===== config.mk =====
export PLATFORM = ihp-sg13g2
export DESIGN_NAME = sim_event_ctrl
export DESIGN_NICKNAME = d
export VERILOG_FILES = /design/src/rtl/sim_ctrl_pkg.sv /design/src/rtl/sim_event_prio_sel.sv /design/src/rtl/sim_event_ctrl.sv
export SDC_FILE = /design/constraint.sdc
export NUM_CORES = 1
export LEC_CHECK = 0
export ABC_CLOCK_PERIOD_IN_PS = 2250
export BUFFER_PORTS_ARGS = -buffer_cell sg13g2_buf_2
export CAP_MARGIN = 20
export CORE_AREA = 20 20 155 158
export CTS_BUF_LIST = sg13g2_buf_8 sg13g2_buf_16
export DETAILED_ROUTE_END_ITERATION = 7
export DIE_AREA = 0 0 175 178
export GPL_ROUTABILITY_DRIVEN = 0
export PLACE_DENSITY = 0.64
export RECOVER_POWER = 100
export SYNTH_ARGS = -nofsm -noshare
export SYNTH_HDL_FRONTEND = slang
export SYNTH_SLANG_ARGS = --single-unit

===== constraint.sdc =====
create_clock -name clk -period 2.25 [get_ports clk]
set_input_delay 0.45 -clock clk [delete_from_list [all_inputs] [get_ports clk]]
set_output_delay 0.45 -clock clk [all_outputs]
set_load 0.005 [all_outputs]

===== src/rtl/sim_ctrl_pkg.sv =====
// -----------------------------------------------------------------------------
// sim_ctrl_pkg
// Shared definitions for the simulation-control event sequencer and the
// host-side decode: sequencer state encoding and the evt_kind values.
// -----------------------------------------------------------------------------
package sim_ctrl_pkg;

    // Sequencer states
    typedef enum logic [1:0] {
        IDLE    = 2'd0,
        RUN     = 2'd1,
        STOPPED = 2'd2,
        DONE    = 2'd3
    } sim_state_e;

    // evt_kind encodings seen by the host
    localparam logic [1:0] KIND_STOP    = 2'd0;
    localparam logic [1:0] KIND_FINISH  = 2'd1;
    localparam logic [1:0] KIND_TIMEOUT = 2'd2;

    // Map a requester's finish flag onto the reported event kind
    function automatic logic [1:0] kind_of(input logic finish);
        return finish ? KIND_FINISH : KIND_STOP;
    endfunction

endpackage


===== src/rtl/sim_event_prio_sel.sv =====
// -----------------------------------------------------------------------------
// sim_event_prio_sel
// Combinational event picker: any finish request beats every stop request;
// within the chosen class the lowest index wins.
// Ports:
//   valid  [N_REQ]  requester raising an event
//   finish [N_REQ]  1 = finish, 0 = stop (only meaningful with valid)
//   any             at least one valid requester
//   idx    [IDX_W]  index of the winner (0 when none)
//   onehot [N_REQ]  one-hot winner (all zero when none)
// -----------------------------------------------------------------------------
module sim_event_prio_sel #(
    parameter int N_REQ = 4,
    parameter int IDX_W = 2
) (
    input  logic [N_REQ-1:0] valid,
    input  logic [N_REQ-1:0] finish,
    output logic             any,
    output logic [IDX_W-1:0] idx,
    output logic [N_REQ-1:0] onehot
);

    logic [N_REQ-1:0] fin_s;
    logic [N_REQ-1:0] cand_s;

    // Narrow the candidate set to finish requests when any exist, then scan
    // from the top down so the lowest set index is the last one written.
    always_comb begin
        fin_s  = valid & finish;
        cand_s = (|fin_s) ? fin_s : valid;
        idx    = '0;
        for (int i = N_REQ - 1; i >= 0; i--) begin
            idx = cand_s[i] ? IDX_W'(i) : idx;
        end
        onehot      = '0;
        onehot[idx] = |cand_s;
    end

    assign any = |cand_s;

endmodule


===== src/rtl/sim_event_ctrl.sv =====
// -----------------------------------------------------------------------------
// sim_event_ctrl
// Run/halt sequencer for DUT-side $stop/$finish events. Arbitrates requesters,
// gates the design run enable, counts run cycles, enforces a cycle budget and
// holds the winning event for the host.
// Optional feature macro: SIM_EVENT_CTRL_STOP_COUNT_EN adds stop_count[15:0],
// a saturating count of stop grants cleared only by reset.
// Ports:
//   clk, rst_n      clock, synchronous active-low reset
//   start           begin a run (IDLE or DONE only)
//   timeout_limit   run-cycle budget, 0 = none
//   req_valid/req_finish/req_code   per-requester event inputs
//   req_ack         one-hot grant pulse
//   host_resume     leave STOPPED
//   run             DUT clock enable
//   cycle_count     run cycles in the current run
//   evt_valid/evt_kind/evt_src/evt_code   latched event for the host
// -----------------------------------------------------------------------------
module sim_event_ctrl
    import sim_ctrl_pkg::*;
#(
    parameter int  N_REQ  = 4,
    parameter int  CODE_W = 8,
    parameter int  CNT_W  = 32,
    localparam int SRC_W  = (N_REQ > 1) ? $clog2(N_REQ) : 1
) (
    input  logic                    clk,
    input  logic                    rst_n,
    input  logic                    start,
    input  logic [CNT_W-1:0]        timeout_limit,
    input  logic [N_REQ-1:0]        req_valid,
    input  logic [N_REQ-1:0]        req_finish,
    input  logic [N_REQ*CODE_W-1:0] req_code,
    output logic [N_REQ-1:0]        req_ack,
    input  logic                    host_resume,
    output logic                    run,
    output logic [CNT_W-1:0]        cycle_count,
    output logic                    evt_valid,
    output logic [1:0]              evt_kind,
    output logic [SRC_W-1:0]        evt_src,
    output logic [CODE_W-1:0]       evt_code
`ifdef SIM_EVENT_CTRL_STOP_COUNT_EN
    ,
    output logic [15:0]             stop_count
`endif
);

    sim_state_e         state_r;
    sim_state_e         state_nxt_s;
    logic [CNT_W-1:0]   cycle_count_r;
    logic [CNT_W-1:0]   cnt_inc_s;
    logic               evt_valid_r;
    logic [1:0]         evt_kind_r;
    logic [SRC_W-1:0]   evt_src_r;
    logic [CODE_W-1:0]  evt_code_r;

    logic               grant_any_s;
    logic [SRC_W-1:0]   grant_idx_s;
    logic [N_REQ-1:0]   grant_onehot_s;
    logic               grant_finish_s;
    logic [CODE_W-1:0]  grant_code_s;
    logic               in_run_s;
    logic               timeout_hit_s;

    sim_event_prio_sel #(
        .N_REQ (N_REQ),
        .IDX_W (SRC_W)
    ) u_prio_sel (
        .valid  (req_valid),
        .finish (req_finish),
        .any    (grant_any_s),
        .idx    (grant_idx_s),
        .onehot (grant_onehot_s)
    );

    assign in_run_s       = (state_r == RUN);
    assign grant_finish_s = req_finish[grant_idx_s];
    assign grant_code_s   = req_code[grant_idx_s*CODE_W +: CODE_W];
    // Count saturates instead of wrapping
    assign cnt_inc_s      = (cycle_count_r == {CNT_W{1'b1}}) ? cycle_count_r
                                                             : cycle_count_r + CNT_W'(1);
    // A pending request in the same cycle suppresses the timeout
    assign timeout_hit_s  = (timeout_limit != {CNT_W{1'b0}}) &&
                            (cycle_count_r == timeout_limit - CNT_W'(1)) &&
                            !(|req_valid);

    // State register
    always_ff @(posedge clk) begin
        if (!rst_n) begin
            state_r <= IDLE;
        end else begin
            state_r <= state_nxt_s;
        end
    end

    // Next-state logic
    always_comb begin
        state_nxt_s = state_r;
        case (state_r)
            IDLE: begin
                if (start) state_nxt_s = RUN;
                else       state_nxt_s = IDLE;
            end
            RUN: begin
                if (grant_any_s)        state_nxt_s = grant_finish_s ? DONE : STOPPED;
                else if (timeout_hit_s) state_nxt_s = DONE;
                else                    state_nxt_s = RUN;
            end
            STOPPED: begin
                if (host_resume) state_nxt_s = RUN;
                else             state_nxt_s = STOPPED;
            end
            DONE: begin
                if (start) state_nxt_s = RUN;
                else       state_nxt_s = DONE;
            end
            default: state_nxt_s = IDLE;
        endcase
    end

    // State-decoded outputs: run enable and the same-cycle grant acknowledge
    always_comb begin
        run     = 1'b0;
        req_ack = '0;
        if (in_run_s) begin
            run     = 1'b1;
            req_ack = grant_onehot_s;
        end else begin
            run     = 1'b0;
            req_ack = '0;
        end
    end

    // Run-cycle counter and latched event record
    always_ff @(posedge clk) begin
        if (!rst_n) begin
            cycle_count_r <= '0;
            evt_valid_r   <= 1'b0;
            evt_kind_r    <= 2'd0;
            evt_src_r     <= '0;
            evt_code_r    <= '0;
        end else begin
            case (state_r)
                IDLE, DONE: begin
                    if (start) begin
                        cycle_count_r <= '0;
                        evt_valid_r   <= 1'b0;
                        evt_kind_r    <= 2'd0;
                        evt_src_r     <= '0;
                        evt_code_r    <= '0;
                    end
                end
                RUN: begin
                    // The cycle in which the event is seen still counts
                    cycle_count_r <= cnt_inc_s;
                    if (grant_any_s) begin
                        evt_valid_r <= 1'b1;
                        evt_kind_r  <= kind_of(grant_finish_s);
                        evt_src_r   <= grant_idx_s;
                        evt_code_r  <= grant_code_s;
                    end else if (timeout_hit_s) begin
                        evt_valid_r <= 1'b1;
                        evt_kind_r  <= KIND_TIMEOUT;
                        evt_src_r   <= '0;
                        evt_code_r  <= '0;
                    end
                end
                STOPPED: begin
                    if (host_resume) evt_valid_r <= 1'b0;
                end
                default: begin
                    evt_valid_r <= 1'b0;
                end
            endcase
        end
    end

    assign cycle_count = cycle_count_r;
    assign evt_valid   = evt_valid_r;
    assign evt_kind    = evt_kind_r;
    assign evt_src     = evt_src_r;
    assign evt_code    = evt_code_r;

`ifdef SIM_EVENT_CTRL_STOP_COUNT_EN
    logic [15:0] stop_count_r;

    // Saturating tally of stop grants; start does not clear it
    always_ff @(posedge clk) begin
        if (!rst_n) begin
            stop_count_r <= 16'h0000;
        end else if (in_run_s && grant_any_s && !grant_finish_s &&
                     (stop_count_r != 16'hFFFF)) begin
            stop_count_r <= stop_count_r + 16'h0001;
        end
    end

    assign stop_count = stop_count_r;
`endif

endmodule


* Word-level counts from Yosys, hierarchy flattened
Cells that the tools add are included.
** Operators by class
- Add/subtract/negate cells :: 2
- $lt $le $gt $ge :: 2
- Eq/ne operators :: 9
- Shift-type cells :: 1
- Mux-type cells :: 38
- Bitwise logic cells :: 2
- Reductions and logical operators :: 14
** Operator list (number)
- two-way mux 32 bit :: 2
- case mux 32 bit (2 select lines) :: 1
- adder 32 x 1 -> 32 bit, second input constant :: 1
- == test 32 bit :: 1
- == test 32 bit, second input constant :: 1
- nonzero test 32 bit :: 1
- indexed part select 32 x 6 -> 8 bit :: 1
- subtractor 32 x 1 -> 32 bit, second input constant :: 1
- two-way mux 2 bit :: 13
- two-way mux 8 bit :: 3
- case mux 8 bit (2 select lines) :: 1
- OR reduction 4 bit :: 3
- two-way mux 1 bit :: 10
- AND reduction 3 bit :: 3
- bitwise AND 4 bit :: 2
- two-way mux 4 bit :: 2
- case mux 2 bit (2 select lines) :: 2
- case mux 2 bit (4 select lines) :: 1
- inequality test 2 bit, second input constant :: 3
- == test 2 bit, second input constant :: 2
- logical AND 1 bit :: 3
- < comparator 2 x 3 -> 1 bit, second input constant :: 1
- inequality test 3 x 1 -> 1 bit, second input constant :: 1
- case mux 1 bit (3 select lines) :: 1
- other kinds (8) :: 8
** Word-level totals
- Flip-flop bits (word level) :: 47
- Input bits :: 76
- Output and inout port bits :: 50
- Word-level logic and storage cells :: 74

* Logic depth before layout (Yosys ltp)
Gate-level depths: netlist (run 1).
- Depth after elaboration :: 13
- Gate-level depth with buffers :: 12
- Depth with buffers taken out :: 9

* Cells and area by module
From an unflattened synthesis (run 1), not the netlist that was laid out.
** Unflattened totals
- Cell total of the unflattened synthesis :: 614
- Area total of the unflattened synthesis :: 8011.4 um2
** Modules (own cells, without submodules)
- sim_event_ctrl :: times used 1, cells an instance 585, area an instance 7748.4 um2, sequential area each 2302.5 um2
- sim_event_prio_sel :: times used 1, cells an instance 29, area an instance 263.0 um2, sequential area each 0.0 um2

* Worst setup path after synthesis (run 1)
OpenSTA, ideal clock, no wires.
- Kind :: in2reg
- From :: input timeout_limit[8]
- To :: register evt_valid_r (netlist: evt_valid)
- Library setup time :: 138 ps
- Arrival :: 1867 ps
- Required time :: 2112 ps
- Setup slack :: 245 ps
- Stages on the path :: 10
- Path buffers :: 2
- Cell sequence :: buf_2 -> nor4_2 -> nand3_1 -> buf_2 -> nor4_1 -> and4_1 -> a221oi_1 -> or4_1 -> or2_1 -> a221oi_1
** Between the ends
- Cells in the longest elaborated chain, start to end :: 6
- Elaborated cells on any way between the ends :: 7
- Those cells by class :: add/sub: 1; eq/ne: 2; reduce/logical: 4
** Ends and longest elaborated chain
- from (decl) :: line sim_event_ctrl.sv:30 : input logic [CNT_W-1:0] timeout_limit,
- subtractor 32 x 1 -> 32 bit :: line sim_event_ctrl.sv:84 : (cycle_count_r == timeout_limit - CNT_W'(1)) &&
- == test 32 bit :: line sim_event_ctrl.sv:84
- logical AND 1 bit (*) :: line sim_event_ctrl.sv:83 : assign timeout_hit_s = (timeout_limit != {CNT_W{1'b0}}) &&
- logical AND 1 bit (*) :: line sim_event_ctrl.sv:84
- inequality test 3 x 1 -> 1 bit (no line) (*)
- AND reduction 3 bit (no line) (*)
- to (signal assigned) :: line sim_event_ctrl.sv:138 : evt_valid_r <= 1'b0;
- to (signal assigned) :: line sim_event_ctrl.sv:147 : evt_valid_r <= 1'b0;
- to (signal assigned) :: line sim_event_ctrl.sv:157 : evt_valid_r <= 1'b1;
- to (decl) :: line sim_event_ctrl.sv:52 : logic evt_valid_r;
Mark *: on every way between the ends. The rest lies on a longest branch, timed or not.
A chain may end at the register's enable or synchronous reset.

* Final worst setup path (run 1)
- From :: input timeout_limit[0]
- To :: register evt_src_r[1] (netlist: evt_src[1])
** Between the ends
- Cells in the longest elaborated chain, start to end :: 6
- Elaborated cells on any way between the ends :: 7
- Those cells by class :: add/sub: 1; eq/ne: 2; reduce/logical: 4
** Ends and longest elaborated chain
- subtractor 32 x 1 -> 32 bit :: line sim_event_ctrl.sv:84
- == test 32 bit :: line sim_event_ctrl.sv:84
- logical AND 1 bit (*) :: line sim_event_ctrl.sv:83
- logical AND 1 bit (*) :: line sim_event_ctrl.sv:84
- inequality test 3 x 1 -> 1 bit (no line) (*)
- AND reduction 3 bit (no line) (*)
- to (signal assigned) :: line sim_event_ctrl.sv:159 : evt_src_r <= grant_idx_s;
- to (decl) :: line sim_event_ctrl.sv:54 : logic [SRC_W-1:0] evt_src_r;
Marks and branches as above.

==> results of run 1 <==
[worst max-delay path by stage]
| stage | endpoint | slack, ns | cells after the start |
|---|---|---|---|
| after global placement | evt_code[1] | 0.004 | 13 |
| after global routing | evt_src[1] | 0.002 | 13 |
| after CTS | evt_code[1] | 0.17 | 13 |
| after floorplan | evt_valid | 0.24 | 10 |
| after detailed placement | evt_code[1] | -0.01 | 12 |
| final | evt_src[1] | 0.14 | 13 |
[flip-flops by register name, indices dropped and copies added (netlist names)]
name and flops:
cycle_count 32, evt_code 8, evt_kind 2, evt_src 2, state_r 2, evt_valid 1
[area by class of cell]
type,instances,area [um2],share of cell area
multi-input cells,415,4550,0.508
flip-flops and latches,47,2300,0.257
repair buffers,175,1420,0.158
tie cells,47,341,0.0381
clock buffers,9,212,0.0237
inverters,24,131,0.0146
clock inverters,1,5.44,0.000608
[cell usage after synthesis]
cell type,instances,area share
nand3b_1,8,0.014
xnor2_1,33,0.064
nor4_2,4,0.012
a21oi_1,26,0.032
and2_1,23,0.028
nor2b_1,11,0.013
buf_1,36,0.035
nor4_1,13,0.019
mux4_1,9,0.046
dfrbpq_1,47,0.31
and3_1,9,0.015
a22oi_1,27,0.039
and4_1,6,0.012
nor2_2,1,0.0015
tiehi,1,0.00098
a221oi_1,5,0.0098
nand3_1,21,0.026
or4_1,4,0.0078
nor3_2,2,0.0044
nor2_1,57,0.056
mux2_1,12,0.029
or2_1,5,0.0061
buf_4,5,0.0098
or3_1,6,0.010
xor2_1,10,0.020
nand2b_1,10,0.012
o21ai_1,40,0.049
buf_2,4,0.0049
inv_1,24,0.018
nand2_1,33,0.032
nor3_1,20,0.024
buf_8,3,0.0095
a21o_1,6,0.010
nand4_1,14,0.020
[power by group through the flow]
stage	clock, mW	combinational [mW]	sequential [mW]
4_1_cts	0.529	0.325	1.17
3_3_place_gp	0	0.317	1.18
6_report	0.516	0.319	1.17
3_5_place_dp	0	0.324	1.18
5_1_grt	0.561	0.355	1.17
2_1_floorplan	0	0.197	1.18
[tightest hold or removal path, delay by kind of cell, from the launching register on]
family	cells	cell delay, ns
flip-flops	1	0.18
AO/OA/AOI/OAI	1	0.06
AND/OR/NAND/NOR	1	0.04
[cell usage in the layout (no fill, tap or decap), drive strengths merged]
master,n
buf,184
nor2,58
dfrbpq,47
tiehi,47
o21ai,40
nand2,33
xnor2,33
a22oi,27
a21oi,26
inv,25
and2,23
nor3,22
nand3,21
nor4,17
nand4,14
mux2,12
nor2b,11
nand2b,10
xor2,10
and3,9
mux4,9
nand3b,8
and4,6
a21o,6
or3,6
or2,5
a221oi,5
or4,4
[layer usage]
layer   vias up  track usage
Metal5        -            0
Metal4        0            0
Metal3       79        0.124
Metal2     1983        0.216
Metal1     2246            -
[logic make-up after synthesis]
kind of cell / after synthesis / share of synthesized area
AO/OA/AOI/OAI: 104 / 0.140
other: 1 / 0.000976
multiplexers: 21 / 0.0754
flip-flops: 47 / 0.310
XOR/XNOR: 43 / 0.0839
AND/OR/NAND/NOR: 247 / 0.313
buffers and inverters: 72 / 0.0768
[through the flow]
step           utilization  instances
6_report             0.504        718
5_1_grt              0.504        718
4_1_cts              0.510        718
3_5_place_dp         0.498        708
3_3_place_gp         0.498        708
2_1_floorplan            -        581
==> reports/qor.csv, run 1 <==
stage,metric,value,unit
drt,wl_metal4,506,um
place,place_area,0.00885,mm2
drt,num_vias,4308,
critical_path,rr_endpoint,cycle_count[13],
clock_network,path_clk_slew,0.03,ns
power,p_sw,0.408,mW
critical_path,cpPeakStageDelay,0.21,ns
power,combPwrFrac,0.159,
floorplanning,dieWidth,175,um
floorplanning,die_h,178,um
place,pre_cts_ws,-0.0105,ns
clock_network,cts-htree-levels,3,
critical_path,r2r_cells,9,
global_route,grt_max_degree,9,
critical_path,slowest_stage,mux2_1,
drt,wl_per_cell,26.4,um
global_route,antenna_found_initial,0,
global_route,gr-total-overflow,0,
clock_network,numCtsBuffers,9,
power,power.density,224,mW/mm2
drt,remaining_drc_errors,0,
clock_network,clock_latency,0.18,ns
critical_path,cpLargestDelayFamily,simple AND/OR/NAND/NOR gates,
floorplanning,rows,35,
timing,fin_ws,0.140,ns
critical_path,critical_path_buf_inv_count,5,
timing,fin_crit_sh,0.938,
critical_path,r2r_start,cycle_count[1],
power,swShare,0.204,
timing,setup_viol,0,
min_path,holdPathStages,2,
floorplanning,core_area,0.0178,mm2
floorplanning,tap_cells,0,
synthesis,yosysSeqAreaShare,0.310,
drt,drt_iter0_markers,247,
finish,area_growth_syn_to_layout,20.4,%
synthesis,yosysUniqueCellTypes,34,
power,p_leak,576,nW
timing,finalMaxSlewViolations,0,
synthesis,synth_seq_cells,47,
timing,fin_tns_setup,0,ns
global_route,gr-usage-all-layers,0.0821,
drt,firstDrtPassIters,4,
synthesis,synth_cells,535,
clock_network,clock-root-buffer,buf_8,
run_status,status,finished clean,
min_path,hp-start,evt_src[0],
floorplanning,initial_core_util,0.418,
power,vdd_drop_max,2.13,mV
clock_network,cts_tree,done,
min_path,hold_class,flip-flop to flip-flop,
critical_path,reg2reg_slack,0.25,ns
finish,design_area,0.00895,mm2
place,port_buffers,125,
power,pwr-share-clk,0.258,
global_route,grt_pass1_vias,4371,
timing,fin_skew,0.00553,ns
finish,diodes,0,
drt,drt-metal2-wl,10500,um
critical_path,worstPathRequired,2.30,ns
timing,fmax,474,MHz
critical_path,criticalPathCategory,input port to flip-flop,
power,p_seq_frac,0.583,
critical_path,critPathLaunch,timeout_limit[0],
synthesis,synth_area,0.00744,mm2
clock_network,cts_setup_buffers,0,
finish,drive_gt1_frac,0.128,
power,power.total,2.00,mW
finish,num-nets-final,795,
flow_run,max-cap-violations,0,
critical_path,worstPathMaxFanout,7,
critical_path,cp-end-kind,flip-flop,
clock_network,ctsResizeCount,0,
timing,hold_viol,0,
drt,vias_per_cell,6.00,
min_path,whs_endpoint,evt_src[0],
critical_path,worstPathCellList,buf_2 -> nor4_1 -> buf_1 -> nand3_1 -> buf_4 -> buf_1 -> nor2_1 -> mux2_1 -> a221oi_1 -> or4_1 -> nor2_2 -> buf_2 -> o21ai_1,
drt,drt-total-wl,18900,um
drt,route.metal3.wl,7960,um
timing,drv_fanout,0,
timing,grt_setup_unrepaired,false,
synthesis,synth-warning-count,1,
finish,n_fill_cell,1121,
drt,topRoutingLayerUsed,Metal4,
timing,worst_pin_slew,0.417,ns
clock_network,cts_hold_buf,0,
timing,slew_headroom,0.834,
floorplanning,die-area,0.0312,mm2
clock_network,cts_sinks,47,
timing,final.min_clock_period,2.11,ns
drt,drtAntennaViolNets,0,
critical_path,cp-start-kind,input port,
synthesis,syn_area_per_cell,13.9,um2
floorplanning,io_pins,126,
global_route,grt_pass1_wl,29300,um
clock_network,clk_path_buf_depth,2,
place,dpl.hpwl,15800,um
timing,fin_hold_ws,0.318,ns
critical_path,critPathArrivalTime,2.16,ns
power,p_int,1.60,mW
(Power assumes the default switching activity.)
==> run 2, diff against run 1 <==
--- a/config.mk
+++ b/config.mk
@@ -8,13 +8,14 @@
 export ABC_CLOCK_PERIOD_IN_PS = 2250
 export BUFFER_PORTS_ARGS = -buffer_cell sg13g2_buf_2
 export CAP_MARGIN = 20
-export CORE_AREA = 20 20 155 158
+export CORE_AREA = 20 20 179 182
 export CTS_BUF_LIST = sg13g2_buf_8 sg13g2_buf_16
 export DETAILED_ROUTE_END_ITERATION = 7
-export DIE_AREA = 0 0 175 178
+export DIE_AREA = 0 0 199 202
 export GPL_ROUTABILITY_DRIVEN = 0
-export PLACE_DENSITY = 0.64
+export PLACE_DENSITY = 0.49
 export RECOVER_POWER = 100
+export SETUP_SLACK_MARGIN = 0.4
 export SYNTH_ARGS = -nofsm -noshare
 export SYNTH_HDL_FRONTEND = slang
 export SYNTH_SLANG_ARGS = --single-unit
==> constraint.sdc (replaced) <==
create_clock -name clk -period 2.25 [get_ports clk]
set_input_delay 0.45 -clock clk [delete_from_list [all_inputs] [get_ports clk]]
set_output_delay 0.45 -clock clk [all_outputs]
set_load 0.02 [all_outputs]
==> run 2 against run 1 <==
Effect of this change:
- clock power up 1%
- routed wire length up 8.6%
- cell area grew 5.9%
- first-iteration DRC count decreased by 39%
- total power rose by 2.8%
- final cell count increased by 2.8%
- non-clock buffer count is 20 higher
- register-to-register slack improved by 0.18 ns
- critical path type unchanged
==> reports/qor.csv, run 2 (synthesis results as in run 1) <==
stage,metric,value,unit
run_status,status,finished clean,
timing,setup_viol,0,
floorplanning,initial_core_util,0.296,
timing,fin_skew,0.00613,ns
power,p_sw,0.437,mW
critical_path,r2r_start,cycle_count[3],
min_path,hold_class,flip-flop to flip-flop,
power,swShare,0.212,
timing,grt_setup_unrepaired,true,
finish,final_common_cell,buf_1,
power,combPwrFrac,0.180,
drt,drt-total-wl,20600,um
global_route,grt_pass1_wl,31100,um
power,pwr-share-clk,0.254,
finish,layout.cells.most_common_list,"108 x buf_1, 73 x buf_2, 57 x nor2_1",
finish,diodes,0,
finish,design_area,0.00948,mm2
finish,area_growth_syn_to_layout,27.4,%
finish,n_fill_cell,1721,
power,p_seq_frac,0.566,
place,port_buffers,125,
clock_network,path_clk_slew,0.03,ns
global_route,grt_max_degree,9,
clock_network,cts_hold_buf,0,
drt,num_vias,4334,
min_path,whs_endpoint,evt_src[0],
floorplanning,die_h,202,um
floorplanning,dieWidth,199,um
global_route,grt_pass1_vias,4448,
floorplanning,core_area,0.0251,mm2
timing,fmax,493,MHz
finish,largest_reg_flops,32,
clock_network,cts_sinks,47,
global_route,gr-usage-all-layers,0.0676,
finish,num-nets-final,815,
clock_network,cts-htree-levels,3,
finish,final_util,0.377,
power,p_leak,1000,nW
floorplanning,rows,42,
timing,hold_viol,0,
place,dpl.hpwl,17100,um
clock_network,clock_latency,0.18,ns
min_path,holdPathStages,2,
finish,drive_gt1_frac,0.153,
clock_network,numCtsBuffers,9,
critical_path,cp-end-kind,flip-flop,
timing,fin_tns_setup,0,ns
floorplanning,io_pins,126,
clock_network,clk_path_buf_depth,2,
critical_path,worstPathMaxFanout,8,
power,power.density,217,mW/mm2
critical_path,critPathArrivalTime,2.09,ns
timing,worst_pin_slew,0.251,ns
power,vdd_drop_max,3.59,mV
critical_path,rr_endpoint,cycle_count[2],
global_route,antenna_found_initial,0,
timing,final.min_clock_period,2.03,ns
timing,fin_crit_sh,0.902,
critical_path,reg2reg_slack,0.43,ns
clock_network,cts_tree,done,
power,p_int,1.62,mW
power,power.total,2.06,mW
timing,drv_fanout,0,
place,place_area,0.00894,mm2
drt,remaining_drc_errors,0,
floorplanning,die-area,0.0402,mm2
drt,wl_per_cell,27.9,um
floorplanning,tap_cells,0,
drt,drt_iter0_markers,150,
critical_path,r2r_cells,11,
critical_path,worstPathRequired,2.31,ns
timing,finalMaxSlewViolations,0,
drt,vias_per_cell,5.87,
critical_path,cp-start-kind,input port,
critical_path,criticalPathCategory,input port to flip-flop,
drt,firstDrtPassIters,4,
timing,slew_headroom,0.900,
min_path,hp-start,evt_src[0],
flow_run,max-cap-violations,0,
global_route,gr-total-overflow,0,
drt,drtAntennaViolNets,0,
clock_network,clock-root-buffer,buf_8,
[run 2: worst max-delay path by stage]
stage	start	end	slack (ns)	cells past startpoint
after floorplan	timeout_limit[21]	evt_code[0]	0.36	10
after global placement	timeout_limit[3]	evt_code[0]	0.06	12
after detailed placement	timeout_limit[3]	evt_code[7]	0.02	12
after CTS	timeout_limit[3]	evt_src[1]	0.29	12
after global routing	timeout_limit[6]	evt_code[7]	0.09	13
final	timeout_limit[10]	evt_code[1]	0.22	13
[run 2: power by group through the flow]
stage | Combinational, mW | Clock (mW) | Sequential (mW)
2_1_floorplan | 0.205 | 0 | 1.19
3_3_place_gp | 0.346 | 0 | 1.18
3_5_place_dp | 0.350 | 0 | 1.18
4_1_cts | 0.365 | 0.543 | 1.17
5_1_grt | 0.408 | 0.576 | 1.17
6_report | 0.370 | 0.523 | 1.17
[run 2: through the flow]
stage	hold WS, ns	setup slack (ns)	instances
2_1_floorplan	0.320	0.361	581
3_3_place_gp	0.300	0.0612	707
3_5_place_dp	0.309	0.0188	707
4_1_cts	0.328	0.289	730
5_1_grt	0.345	0.0949	738
6_report	0.326	0.220	738
[run 2: area by class of cell]
type / count / area (um2) / area share
repair buffers: 195 / 1840 / 0.194
flip-flops and latches: 47 / 2300 / 0.243
multi-input cells: 415 / 4650 / 0.491
clock buffers: 9 / 212 / 0.0224
inverters: 24 / 131 / 0.0138
clock inverters: 1 / 5.44 / 0.000574
tie cells: 47 / 341 / 0.0360
[run 2: what timing repair did]
action	4_1_cts	5_1_grt
cloned	0	0
setup buffers	13	8
pin swaps	22	23
setup endpoints to repair	46	38
gates resized for setup	13	14
[run 2: worst max-delay path, cell delays in order]
cell	delay (ns)
buf_2	0.07
nor4_2	0.20
nand3_1	0.12
buf_1	0.17
buf_1	0.14
nor4_2	0.15
a22oi_1	0.08
or3_1	0.13
or4_1	0.23
nor2_1	0.10
buf_8	0.11
buf_16	0.07
o21ai_1	0.05
[run 2: routing by layer]
| metal | GRT usage | routed length, um | vias up |
|---|---|---|---|
| Metal5 | 0 | 0 | - |
| Metal4 | 0 | 391 | 0 |
| Metal3 | 0.116 | 9680 | 63 |
| Metal2 | 0.157 | 10500 | 1982 |
| Metal1 | - | - | 2289 |
==> run 3, diff against run 2 <==
--- a/config.mk
+++ b/config.mk
@@ -8,14 +8,15 @@
 export ABC_CLOCK_PERIOD_IN_PS = 2250
 export BUFFER_PORTS_ARGS = -buffer_cell sg13g2_buf_2
 export CAP_MARGIN = 20
-export CORE_AREA = 20 20 179 182
+export CORE_AREA = 20 20 185 188
 export CTS_BUF_LIST = sg13g2_buf_8 sg13g2_buf_16
 export DETAILED_ROUTE_END_ITERATION = 7
-export DIE_AREA = 0 0 199 202
+export DIE_AREA = 0 0 205 208
 export GPL_ROUTABILITY_DRIVEN = 0
 export PLACE_DENSITY = 0.49
 export RECOVER_POWER = 100
 export SETUP_SLACK_MARGIN = 0.4
 export SYNTH_ARGS = -nofsm -noshare
 export SYNTH_HDL_FRONTEND = slang
+export SYNTH_HIERARCHICAL = 1
 export SYNTH_SLANG_ARGS = --single-unit
==> run 3 against run 2 <==
Effect of this change:
- routed wire length increased by 18%
- largest cell class unchanged
- maximum frequency fell by 1.6%
- register-to-register slack got worse by 0.22 ns
- synthesized cell count grew 15%
- worst hold slack got worse by 0.038 ns
- area after synthesis is 7.7% higher
- first-iteration DRC count is 53% higher
- critical path depth fell by 2
- combinational power up 26%
- clock skew shrank 0.0017 ns
- cell area grew 8.3%
- sequential share of layout area decreased by 1.8 points
==> reports/qor.csv, run 3 <==
stage,metric,value,unit
critical_path,worstPathMaxFanout,8,
floorplanning,die-area,0.0426,mm2
finish,diodes,0,
synthesis,synth-warning-count,4,
finish,final_util,0.383,
clock_network,clock_latency,0.18,ns
critical_path,critPathArrivalTime,2.12,ns
synthesis,yosysSeqAreaShare,0.287,
finish,fin_cells,859,
global_route,grt_pass1_vias,5143,
clock_network,cts_hold_buf,0,
place,dp_cells,810,
clock_network,cts-htree-levels,3,
timing,fin_ws,0.188,ns
floorplanning,dieWidth,205,um
flow_run,max-cap-violations,0,
timing,grt_setup_unrepaired,true,
clock_network,clock-root-buffer,buf_8,
synthesis,synth_common_cells,"57 x o21ai_1, 55 x nor2_1, 50 x a21oi_1",
global_route,antenna_found_initial,0,
timing,setup_viol,0,
floorplanning,io_pins,126,
clock_network,cts_tree,done,
synthesis,synth_most_common_cell,o21ai_1,
synthesis,yosys_most_used_dff,dfrbpq_1,
timing,fin_crit_sh,0.917,
floorplanning,die_h,208,um
timing,fin_skew,0.00441,ns
drt,firstDrtPassIters,5,
finish,largest_reg_flops,32,
synthesis,yosys.area.top_type,dfrbpq_1,
power,power.density,209,mW/mm2
drt,vias_per_cell,6.07,
finish,layout.cells.most_common_list,"154 x buf_1, 83 x buf_2, 57 x o21ai_1",
synthesis,synth_cells,614,
finish,final_common_cell,buf_1,
drt,drtAntennaViolNets,0,
finish,drive_gt1_frac,0.148,
finish,num-nets-final,936,
timing,fmax,485,MHz
synthesis,synth_top_area_share,0.287,
drt,wl_per_cell,28.3,um
power,p_leak,1050,nW
clock_network,clk_path_buf_depth,2,
global_route,grt_max_degree,9,
finish,n_fill_cell,1847,
synthesis,synth_area_leaders,"dfrbpq_1 29%, o21ai_1 6.5%, a21oi_1 5.7%",
critical_path,criticalPathCategory,input port to flip-flop,
clock_network,cts_sinks,47,
synthesis,synth_seq_cells,47,
drt,drt-total-wl,24300,um
floorplanning,tap_cells,0,
power,vdd_drop_max,5.07,mV
min_path,hold_class,flip-flop to flip-flop,
finish,regArea,0.00231,mm2
timing,worst_pin_slew,0.331,ns
finish,area_growth_syn_to_layout,28.1,%
global_route,grt_pass1_wl,35600,um
clock_network,numCtsBuffers,9,
run_status,status,finished clean,
place,port_buffers,125,
clock_network,path_clk_slew,0.03,ns
place,dpl.hpwl,20100,um
drt,remaining_drc_errors,0,
finish,multiInputGateArea,0.00518,mm2
place,pre_cts_ws,-0.0917,ns
drt,num_vias,5214,
timing,slew_headroom,0.868,
timing,hold_viol,0,
synthesis,synth_area,0.00801,mm2
critical_path,cp-end-kind,flip-flop,
synthesis,yosysUniqueCellTypes,33,
floorplanning,rows,43,
floorplanning,core_area,0.0268,mm2
timing,finalMaxSlewViolations,0,
drt,drt_iter0_markers,230,
critical_path,cp-start-kind,input port,
timing,drv_fanout,0,
timing,final.min_clock_period,2.06,ns
global_route,gr-usage-all-layers,0.0737,
critical_path,worstPathRequired,2.30,ns
global_route,gr-total-overflow,0,
floorplanning,initial_core_util,0.299,
synthesis,syn_area_per_cell,13.0,um2
run 3: cell types whose count changed after synthesis, sizes merged, moves of 9 or more:
cell   delta
a21oi    +24
o21ai    +17
xnor2    -14
nand4    +10
nor2b    +10
nor4      +9
run 3: routing by layer:
metal | routed length, um | track usage | vias up
Metal1 | - | - | 2704
Metal2 | 12400 | 0.178 | 2346
Metal3 | 11000 | 0.122 | 164
Metal4 | 890 | 0.000740 | 0
Metal5 | 0 | 0 | -
run 3: per-stage QoR:
| step | hold slack (ns) | TNS (ns) | total power, mW | instance area, um2 |
|---|---|---|---|---|
| finish | 0.287 | 0 | 2.15 | 10300 |
| global route | 0.307 | 0 | 2.24 | 10300 |
| CTS | 0.293 | 0 | 2.16 | 10200 |
| detailed placement | 0.283 | -0.722 | 1.63 | 9700 |
| global placement | 0.282 | -0.232 | 1.62 | 9700 |
| floorplan | 0.309 | 0 | 1.46 | 8460 |
run 3: logic make-up (layout without fill, tap and decap cells):
| logic type | after synthesis | count (layout) | synth area share |
|---|---|---|---|
| compound gates | 150 | 150 | 0.185 |
| xor+xnor | 26 | 26 | 0.0471 |
| buf+inv | 85 | 284 | 0.0775 |
| flops | 47 | 47 | 0.287 |
| mux | 13 | 13 | 0.0519 |
| other cells | 1 | 47 | 0.000906 |
| simple gates | 292 | 292 | 0.350 |
run 3: path summary, 6_finish.rpt:
check / startpoint / endpoint / slack [ns] / cells past startpoint
worst min register to register: evt_kind[1] / evt_kind[1] / 0.29 / 2
worst min-delay path: evt_kind[1] / evt_kind[1] / 0.29 / 2
worst max-delay path: timeout_limit[13] / evt_code[0] / 0.19 / 11
worst max register to register: cycle_count[10] / cycle_count[7] / 0.21 / 10
run 3: cell type report:
cell class | count | area share
multi-input combinational | 481 | 0.505
tie | 47 | 0.0332
timing repair buffer | 245 | 0.200
clock inverter | 1 | 0.000530
sequential | 47 | 0.225
inverter | 29 | 0.0154
clock buffer | 9 | 0.0207
run 3: power breakdown:
part	total [mW]	switching, mW	internal (mW)
clock network	0.518	0.221	0.295
registers	1.17	0.00854	1.16
logic	0.465	0.273	0.192
total	2.15	0.502	1.65
run 3: worst max-delay path: stages:
cell     delay (ns)
buf_1          0.10
or4_1          0.25
or4_1          0.25
buf_1          0.13
nor4_1         0.19
or4_1          0.16
nand4_1        0.10
buf_2          0.12
o21ai_1        0.11
buf_2          0.18
a21oi_2        0.08
run 3: what timing repair did:
| item | CTS | global route |
|---|---|---|
| pin swaps | 19 | 25 |
| resized for setup | 12 | 30 |
| setup buffers | 17 | 22 |
| setup endpoints to repair | 45 | 45 |
